<file path="src/rtl/signed_bcd_decoder_pkg.sv">
// signed_bcd_decoder_pkg: shared types and constants for the signed BCD decoder
package signed_bcd_decoder_pkg;

    typedef enum logic [1:0] {
        IDLE  = 2'd0,
        SHIFT = 2'd1,
        DONE  = 2'd2
    } state_t;

    localparam logic [3:0] BCD_ADJ_THRESH = 4'd5;
    localparam logic [3:0] BCD_ADJ_ADD    = 4'd3;
    localparam int         DIGITS         = 3;
    localparam int         WIDTH_DEFAULT  = 8;
    localparam int         CNT_W          = $clog2(WIDTH_DEFAULT);

    // Iteration counter width for a given operand width (counts 0..w-1)
    function automatic int cnt_width(input int w);
        return (w <= 2) ? 1 : $clog2(w);
    endfunction

endpackage

</file>
<file path="src/rtl/signed_bcd_decoder_adjust.sv">
// bcd_digit_adjust: add 3 to a BCD digit of 5 or more ahead of a double-dabble shift
module bcd_digit_adjust
    import signed_bcd_decoder_pkg::*;
(
    input  logic [3:0] digit,
    output logic [3:0] adjusted
);

    assign adjusted = (digit >= BCD_ADJ_THRESH) ? digit + BCD_ADJ_ADD : digit;

endmodule

</file>
<file path="src/rtl/signed_bcd_decoder.sv">
// signed_bcd_decoder: two's-complement operand to sign flag plus three BCD digits via double-dabble
module signed_bcd_decoder
    import signed_bcd_decoder_pkg::*;
#(
    parameter int WIDTH = 8
) (
    input  logic             clk,
    input  logic             rst_n,
    input  logic             start,
    input  logic [WIDTH-1:0] A,
    output logic             busy,
    output logic             done,
    output logic             neg,
    output logic [3:0]       hundreds,
    output logic [3:0]       tens,
    output logic [3:0]       ones
);

    localparam int CW = cnt_width(WIDTH);
    localparam int BW = 4 * DIGITS;

    state_t            state;
    logic [WIDTH-1:0]  mag;
    logic [BW-1:0]     bcd;
    logic [BW-1:0]     adj;
    logic [CW-1:0]     cnt;
    logic              neg_r;
    logic [BW+WIDTH-1:0] shifted;

    for (genvar g = 0; g < DIGITS; g++) begin : g_adj
        bcd_digit_adjust u_adj (
            .digit    (bcd[4*g +: 4]),
            .adjusted (adj[4*g +: 4])
        );
    end

    assign shifted = {adj, mag} << 1;

    // Handshake FSM: capture sign/magnitude, iterate WIDTH shifts, publish digits with a done pulse
    always_ff @(posedge clk) begin
        if (!rst_n) begin
            state    <= IDLE;
            mag      <= '0;
            bcd      <= '0;
            cnt      <= '0;
            neg_r    <= 1'b0;
            busy     <= 1'b0;
            done     <= 1'b0;
            neg      <= 1'b0;
            hundreds <= '0;
            tens     <= '0;
            ones     <= '0;
        end else begin
            case (state)
                IDLE: begin
                    done <= 1'b0;
                    if (start) begin
                        neg_r <= A[WIDTH-1];
                        // Unary minus on WIDTH bits maps the most negative value onto its unsigned magnitude
                        mag   <= A[WIDTH-1] ? -A : A;
                        bcd   <= '0;
                        cnt   <= '0;
                        busy  <= 1'b1;
                        state <= SHIFT;
                    end
                end
                SHIFT: begin
                    {bcd, mag} <= shifted;
                    cnt        <= cnt + 1'b1;
                    if (cnt == CW'(WIDTH - 1)) begin
                        hundreds <= shifted[WIDTH+8 +: 4];
                        tens     <= shifted[WIDTH+4 +: 4];
                        ones     <= shifted[WIDTH   +: 4];
                        neg      <= neg_r;
                        busy     <= 1'b0;
                        done     <= 1'b1;
                        state    <= DONE;
                    end
                end
                DONE: begin
                    done  <= 1'b0;
                    state <= IDLE;
                end
                default: begin
                    busy  <= 1'b0;
                    done  <= 1'b0;
                    state <= IDLE;
                end
            endcase
        end
    end

endmodule

</file>
<file path="config.mk">
export PLATFORM = asap7
export DESIGN_NAME = signed_bcd_decoder
export DESIGN_NICKNAME = d
export VERILOG_FILES = /design/src/rtl/signed_bcd_decoder_pkg.sv /design/src/rtl/signed_bcd_decoder_adjust.sv /design/src/rtl/signed_bcd_decoder.sv
export SDC_FILE = /design/constraint.sdc
export NUM_CORES = 1
export LEC_CHECK = 0
export BUFFER_PORTS_ARGS = -buffer_cell BUFx2_ASAP7_75t_R
export CAP_MARGIN = 20
export CORE_MARGIN = 1.5
export CORE_UTILIZATION = 48
export CORNER = WC
export DETAILED_ROUTE_END_ITERATION = 10
export GPL_TIMING_DRIVEN = 0
export PLACE_DENSITY = 0.69
export SLEW_MARGIN = 20
export SYNTH_ARGS = -nofsm -noshare
export SYNTH_HDL_FRONTEND = slang
export SYNTH_SLANG_ARGS = --single-unit
</file>
<file path="constraint.sdc">
# times in ps, capacitances in fF
create_clock -name clk -period 380 [get_ports clk]
set_input_delay 76 -clock clk [delete_from_list [all_inputs] [get_ports clk]]
set_output_delay 76 -clock clk [all_outputs]
set_load 1 [all_outputs]
</file>
# Word-level counts from Yosys, hierarchy flattened

Cells that the tools add are included.

Memories: 0
Logic and storage cells: 49
Bits in registers: 41
Bits in read-only memories: 0
Latch bits: 0
RAM bits: 0
Bits of input ports: 11

$mul: 0
Bitwise operators: 1
Reductions and logical operators: 8
Magnitude comparators: 3
Equality and inequality tests: 5
Add/sub/neg operators: 5
Shifts and indexed selects: 0
Muxes and demuxes: 16
Divide/modulo/power cells: 0

Operators by type and width:

| cell                | count |
|---|---|
| $pmux 12 s2         | 1 |
| $mux 8              | 2 |
| $pmux 8 s2          | 1 |
| $ge 4x3->1 const B  | 3 |
| $mux 12             | 1 |
| $reduce_and 2->1    | 5 |
| $add 4x2->4 const B | 2 |
| $mux 4              | 2 |
| $neg 8->8           | 1 |
| $mux 3              | 2 |
| $pmux 3 s2          | 1 |
| $mux 2              | 2 |
| $ne 2x2->1 const B  | 2 |
| $pmux 2 s2          | 1 |
| $add 3x1->3 const B | 1 |
| $add 3x2->3 const B | 1 |
| $eq 3x3->1 const B  | 1 |
| $pmux 1 s3          | 1 |
| $reduce_and 3->1    | 1 |
| $eq 2x1->1 const B  | 1 |
| $eq 2x2->1 const B  | 1 |
| $logic_not 2->1     | 1 |
| $mux 1              | 2 |
| $reduce_bool 2->1   | 1 |
| $not 1->1           | 1 |

# Logic depth before layout (Yosys ltp)

Gate-level depths: netlist of the first run.

Word-level depth: 4
Gate-level depth with buffers: 6

# Hierarchy

A second synthesis of the first run with hierarchy kept.

Cell total of the unflattened synthesis: 247
Area, all modules: 31.434 µm²

Modules (own cells, without submodules):

| module             | cells each | area each (µm²) | instances |
|---|---|---|---|
| signed_bcd_decoder | 208        | 27.585          | 1 |
| bcd_digit_adjust   | 13         | 1.283           | 3 |

# Worst setup path before layout of the first run

Ideal clock, no wire load.

Kind: register to register
Start: register cnt[0]
End: register hundreds[3]
Cell stages (with the launch flop): 6
Library setup time: 7.9 ps
Buffers on the path: 1
Clock period less this slack: 358.0 ps
Data arrival time: 350.1 ps
Path slack: 22.0 ps
Path through: DFFHQNx1 OR3x1 OR3x2 OR3x1 OA211x2 BUFx6f

Word-level cells in the longest chain between the ends: 2

Ends and longest elaborated chain:

| element                    | line                     | source |
|---|---|---|
| start: declaration         | signed_bcd_decoder.sv:26 | `logic [CW-1:0] cnt;` |
| start signal: assignment   | signed_bcd_decoder.sv:69 | `cnt <= cnt + 1'b1;` |
| $eq 3x3->1                 | signed_bcd_decoder.sv:70 | `if (cnt == CW'(WIDTH - 1)) begin` |
| $reduce_and 2->1 (no line) | --                       |  |
| end signal: assignment     | signed_bcd_decoder.sv:71 | `hundreds <= shifted[WIDTH+8 +: 4];` |
| end: declaration           | signed_bcd_decoder.sv:14 | `output logic [3:0] hundreds,` |

Every way passes these cells.
A chain may end at the register's enable or synchronous reset.

# Worst setup path after layout of the first run

Start: register cnt[2]
End: register tens[3]

Word-level cells in the longest chain between the ends: 2

Ends and longest elaborated chain:

| element                    | line                     | source |
|---|---|---|
| $eq 3x3->1                 | signed_bcd_decoder.sv:70 |  |
| $reduce_and 2->1 (no line) | --                       |  |
| end signal: assignment     | signed_bcd_decoder.sv:72 | `tens <= shifted[WIDTH+4 +: 4];` |
| end: declaration           | signed_bcd_decoder.sv:15 | `output logic [3:0] tens,` |

Every way passes these cells.

==> results.sh, run 1 <==
export IMPL_required_ps=464
export IMPL_timing_fmax_ghz=2.667
export IMPL_avgSynthCellArea_um2=0.1242
export IMPL_ys_flop_type="DFFHQNx1"
export IMPL_yosysTopAreaCell="DFFHQNx1"
export IMPL_num_vias=2147
export IMPL_ir_drop_uv=1322
export IMPL_crit_path_end_kind="register"
export IMPL_drt_iter0_drc=68
export IMPL_worstPathArrival_ps=459
export IMPL_skew_ps=7.682
export IMPL_grt_ovfl_total=0
export IMPL_synth_cell_area_um2=31.54
export IMPL_critical_path_class="register to register"
export IMPL_cts_buffers=5
export IMPL_p_sw_frac=0.2543
export IMPL_gp_routability_congestion=0.5533
export IMPL_dp_hpwl_um=420.9
export IMPL_async_flop_share=0
export IMPL_yosysWarnings=1
export IMPL_synth_common_cells="41 x DFFHQNx1, 36 x INVx1, 26 x BUFx2, 20 x OA21x2, 18 x NAND2x1"
export IMPL_dp_cells=335
export IMPL_slew_headroom=0.4040
export IMPL_leakage_uw=0.4852
export IMPL_start_util=0.5006
export IMPL_wire_per_inst_um=1.657
export IMPL_coreArea_um2=63.00
export IMPL_power_frac_seq=0.590
export IMPL_dr_pass1_iters=3
export IMPL_fin_nets=297
export IMPL_stdcell_area_um2=35.60
export IMPL_hold_path_class="input port to register"
export IMPL_gr_usage_all_layers=0.05673
export IMPL_top_level_ports=26
export IMPL_wl_um=570
export IMPL_cts_buffer_depth=2
export IMPL_fin_crit_ps=375.0
export IMPL_htreeDepth=2
export IMPL_syn_inst=254
export IMPL_layout_drive_gt1_share=0.4371
export IMPL_via_per_inst=6.241
export IMPL_num_fill_cells=354
export IMPL_maxCapViolations=0
export IMPL_p_comb_frac=0.144
export IMPL_root_buffer="BUFx2"
export IMPL_postCtsSetupBuffers=2
export IMPL_rows=29
export IMPL_path_clk_slew_ps=56
export IMPL_grt_pass1_vias=2006
export IMPL_synth_top_area_frac=0.3791
export IMPL_rsz0062_at_grt="no"
export IMPL_grt_max_degree=12
export IMPL_grt_pass1_wl_um=902
export IMPL_cts_sinks=41
export IMPL_synthTopCellsByArea="DFFHQNx1 38%, OA21x2 6.5%, BUFx2 6.0%, AO32x1 5.2%, INVx1 5.0%"
export IMPL_tightest_slew_ps=190.7
export IMPL_powerDensity_mw_per_mm2=4963
export IMPL_setup_tns_ps=0
export IMPL_yosysMostFrequentCell="DFFHQNx1"
export IMPL_insertion_delay_ps=80
export IMPL_hold_violations=0
export IMPL_syn2layout_area_growth_pct=12.90
export IMPL_instances_no_fill=344
export IMPL_post_cts_resized=0
export IMPL_setup_violations=0
export IMPL_ant_nets=0
export IMPL_status="finished, final reports clean"
export IMPL_cts_tree="built"
export IMPL_hold_buffers=0
export IMPL_path_max_fanout=7
export IMPL_dieArea_um2=123.3
export IMPL_ys_types=27
export IMPL_ys_seq_area_frac=0.3791
export IMPL_drc=0
export IMPL_p_switching_uw=44.94
export IMPL_chipWidth_um=11.11
export IMPL_period_share=0.9867
export IMPL_die_h_um=11.11
export IMPL_startpoint_type="register"
export IMPL_slew_violations=0
export IMPL_n_antenna_cell=0
export IMPL_clkPwrFrac=0.267
export IMPL_dpl_cell_area_um2=34.90
export IMPL_portBuffers=23
export IMPL_internal_power_uw=131.3
export IMPL_ys_ff_latch=41
export IMPL_syn_nets=265
==> placed cells by master (no fill, tap or decap), types with 5 or more instances in the layout <==
cell and instances:
OAI22x1 6, OR3x1 7, DFFHQNx1 41, BUFx2 57, AND3x1 8, OR2x2 5, OA211x2 12, AND2x2 14
NOR2x1 7, NAND2x1 18, AO32x1 14, AO21x1 9, AOI21x1 6, INVx1 36, XNOR2x2 6, OA21x2 20
==> logic make-up after synthesis <==
family	Yosys count	share of synthesized area
AO/OA/AOI/OAI	72	0.2603
XOR/XNOR	8	0.04068
buffers and inverters	68	0.1331
flip-flops	41	0.3791
AND/OR/NAND/NOR	65	0.1868
==> final timing paths <==
kind	from	end	slack, ps	cells past startpoint
worst min-delay path	rst_n	mag[6]	62	3
worst min register to register	tens[0]	tens[0]	77	1
worst max-delay path	cnt[2]	tens[3]	5	5
worst max register to register	cnt[2]	tens[3]	5	5
==> routing by layer <==
metal  up-vias  wire length [um]  track usage
M1         902                 -            -
M6           0                 0            0
M4          27                42      0.01894
M7           -                 0            0
M3          88               251       0.1033
M5           0                28      0.02193
M2        1130               248       0.1331
==> sequential cells by signal, indices dropped and copies added (netlist names) <==
register	cells
bcd	12
mag	8
hundreds	4
ones	4
tens	4
cnt	3
state	2
busy	1
done	1
neg	1
neg_r	1
==> layout make-up <==
cell class | instances | area (um2) | area share
multi-input combinational | 145 | 15.38 | 0.4320
sequential | 41 | 11.96 | 0.3358
clock buffer | 7 | 0.5540 | 0.01556
buffer | 31 | 2.566 | 0.07207
tap | 58 | 1.691 | 0.04750
inverter | 37 | 1.633 | 0.04586
timing repair buffer | 25 | 1.823 | 0.05119
==> per-stage QoR <==
stage	worst slack (ps)	total power, uW	hold WS [ps]	util
2_1_floorplan	21.96	128.7	74.69	-
4_1_cts	4.775	177.2	61.99	0.5651
6_report	5.039	176.7	62.24	0.5651
3_3_place_gp	0.2294	133.6	78.08	0.5540
5_1_grt	0.7516	182.0	59.29	0.5651
3_5_place_dp	0.7547	133.6	77.77	0.5540
==> critical path: stages, from the launching register on <==
cell and delay, ps:
DFFHQNx1 106, OR3x1 61, OR3x2 76, OR3x1 51
OA211x2 56, BUFx6f 27
==> power groups by stage <==
stage | clock network (uW) | registers [uW] | logic, uW
finish | 47.1 | 104 | 25.4
global route | 50.9 | 104 | 26.7
floorplan | 0 | 109 | 20.0
detailed placement | 0 | 109 | 24.8
CTS | 47.6 | 104 | 25.4
global placement | 0 | 109 | 24.8
(Power assumes the default switching activity.)
==> run 2, diff against run 1 <==
Settings changed: SYNTH_HIERARCHICAL set to 1, SYNTH_MINIMUM_KEEP_SIZE set to 0.
==> run 2 against run 1 <==
Against the previous run: die area down 0.81%; largest cell class unchanged; register-to-register slack about the same; maximum frequency about the same; critical path type unchanged; flip-flop and latch count unchanged; final area up 2.3%; via count down 0.65%; worst setup slack better by 0.13 ps; count of clock-buffer cells in the layout up 1; highest routed layer unchanged; hold slack worse by 16 ps; synthesized area down 1.1%; critical path depth up 2; clock power up 30%.
==> results.sh, run 2 <==
export IMPL_yosysWarnings=35
export IMPL_maxCapViolations=0
export IMPL_syn2layout_area_growth_pct=16.74
export IMPL_chipWidth_um=11.06
export IMPL_grt_pass1_vias=1875
export IMPL_powerDensity_mw_per_mm2=5296
export IMPL_period_share=0.9864
export IMPL_skew_ps=9.718
export IMPL_num_fill_cells=346
export IMPL_layout_drive_gt1_share=0.4410
export IMPL_stdcell_area_um2=36.41
export IMPL_htreeDepth=2
export IMPL_grt_max_degree=13
export IMPL_ant_nets=0
export IMPL_root_buffer="BUFx2"
export IMPL_ir_drop_uv=1597
export IMPL_hold_buffers=0
export IMPL_leakage_uw=0.5103
export IMPL_drt_iter0_drc=49
export IMPL_whs_ps=46.12
export IMPL_via_per_inst=6.165
export IMPL_rsz0062_at_grt="yes"
export IMPL_path_max_fanout=6
export IMPL_dp_hpwl_um=375.6
export IMPL_cts_buffer_depth=2
export IMPL_grt_pass1_wl_um=840
export IMPL_num_vias=2133
export IMPL_tightest_slew_ps=114.9
export IMPL_dieArea_um2=122.3
export IMPL_insertion_delay_ps=81
export IMPL_fin_crit_ps=374.8
export IMPL_wire_per_inst_um=1.474
export IMPL_timing_fmax_ghz=2.668
export IMPL_top_register="bcd"
export IMPL_status="finished, final reports clean"
export IMPL_top_level_ports=26
export IMPL_coreArea_um2=63.00
export IMPL_cts_tree="built"
export IMPL_cts_sinks=41
export IMPL_dpl_cell_area_um2=34.63
export IMPL_grt_ovfl_total=0
export IMPL_path_clk_slew_ps=58
export IMPL_dr_pass1_iters=2
export IMPL_layout_common_cells="61 x BUFx2, 42 x INVx1, 41 x DFFHQNx1, 14 x OA211x2, 13 x AO32x1"
export IMPL_slew_headroom=0.6411
export IMPL_syn_inst=245
export IMPL_worstPathArrival_ps=437
export IMPL_die_h_um=11.06
export IMPL_crit_path_end_kind="register"
export IMPL_instances_no_fill=346
export IMPL_gp_routability_congestion=0.5373
export IMPL_syn_nets=256
export IMPL_dp_cells=327
export IMPL_fin_nets=298
export IMPL_gr_usage_all_layers=0.05163
export IMPL_drc=0
export IMPL_rows=29
export IMPL_reg_largest_list="bcd (12), mag (8)"
export IMPL_ff_latch_area_um2=11.96
export IMPL_avgSynthCellArea_um2=0.1273
export IMPL_required_ps=442
export IMPL_hold_path_class="input port to register"
export IMPL_largest_register_ffs=12
export IMPL_start_util=0.4950
export IMPL_setup_violations=0
export IMPL_hold_violations=0
export IMPL_critical_path_class="register to register"
export IMPL_portBuffers=24
export IMPL_fin_total_pwr_uw=192.8
export IMPL_multi_input_area_um2=14.22
export IMPL_synth_cell_area_um2=31.19
export IMPL_final_common_cell="BUFx2"
export IMPL_slew_violations=0
export IMPL_startpoint_type="register"
export IMPL_n_antenna_cell=0
export IMPL_cts_buffers=5
export IMPL_wl_um=510
run 2: cell types whose count changed in the layout (fill, tap and decap cells not counted), moves of 4 or more:
cell	change
AO22x2	+7
OA21x2	-10
BUFx2	+4
BUFx6f	+4
NAND2x1	-6
AO22x1	+4
AND2x2	-9
INVx1	+6
OAI21x1	+4
run 2: metrics by stage:
stage,setup TNS (ps),setup WS [ps],util
2_1_floorplan,0,12.71,-
3_5_place_dp,-5.500,-3.108,0.5496
4_1_cts,0,0.2101,0.5656
3_3_place_gp,-2.070,-1.064,0.5496
5_1_grt,-8.394,-3.374,0.5779
6_report,0,5.172,0.5779
run 2: layout make-up:
| type | count | share of cell area |
|---|---|---|
| flip-flops and latches | 41 | 0.3284 |
| clock buffers | 8 | 0.02323 |
| inverters | 46 | 0.05687 |
| multi-input cells | 127 | 0.3905 |
| plain buffers | 31 | 0.08130 |
| well taps | 58 | 0.04646 |
| repair buffers | 35 | 0.07329 |
run 2: per-layer routing:
| metal | wire (um) | track usage |
|---|---|---|
| M7 | 0 | 0 |
| M6 | 0 | 0 |
| M5 | 8 | 0.01552 |
| M4 | 39 | 0.02547 |
| M3 | 233 | 0.09574 |
| M2 | 228 | 0.1161 |
run 2: worst paths after layout:
path	start	endpoint	slack (ps)	cells past startpoint
max	cnt[2]	hundreds[0]	5	7
min	A[6]	mag[7]	46	3
max reg2reg	cnt[2]	hundreds[0]	5	7
min reg2reg	done	done	88	1
run 2: report_power, final:
group	internal [uW]	total, uW	switching (uW)
clock	29.8	61.4	31.6
combinational	12.1	25.3	12.8
sequential	104	106	1.91
run 2: critical path: stages, from the launching register on:
cell	delay (ps)
DFFHQNx1	96
OR3x1	64
OR3x1	52
BUFx6f	35
BUFx3	30
NAND2x1	13
OA211x2	42
BUFx6f	23
run 2: what timing repair did:
item | CTS | global route
pin swaps | 0 | 4
endpoints found under the setup margin | 9 | 3
resized for setup | 1 | 0
gates cloned | 0 | 1
setup buffers | 2 | 8
hold endpoints to repair | 0 | 0
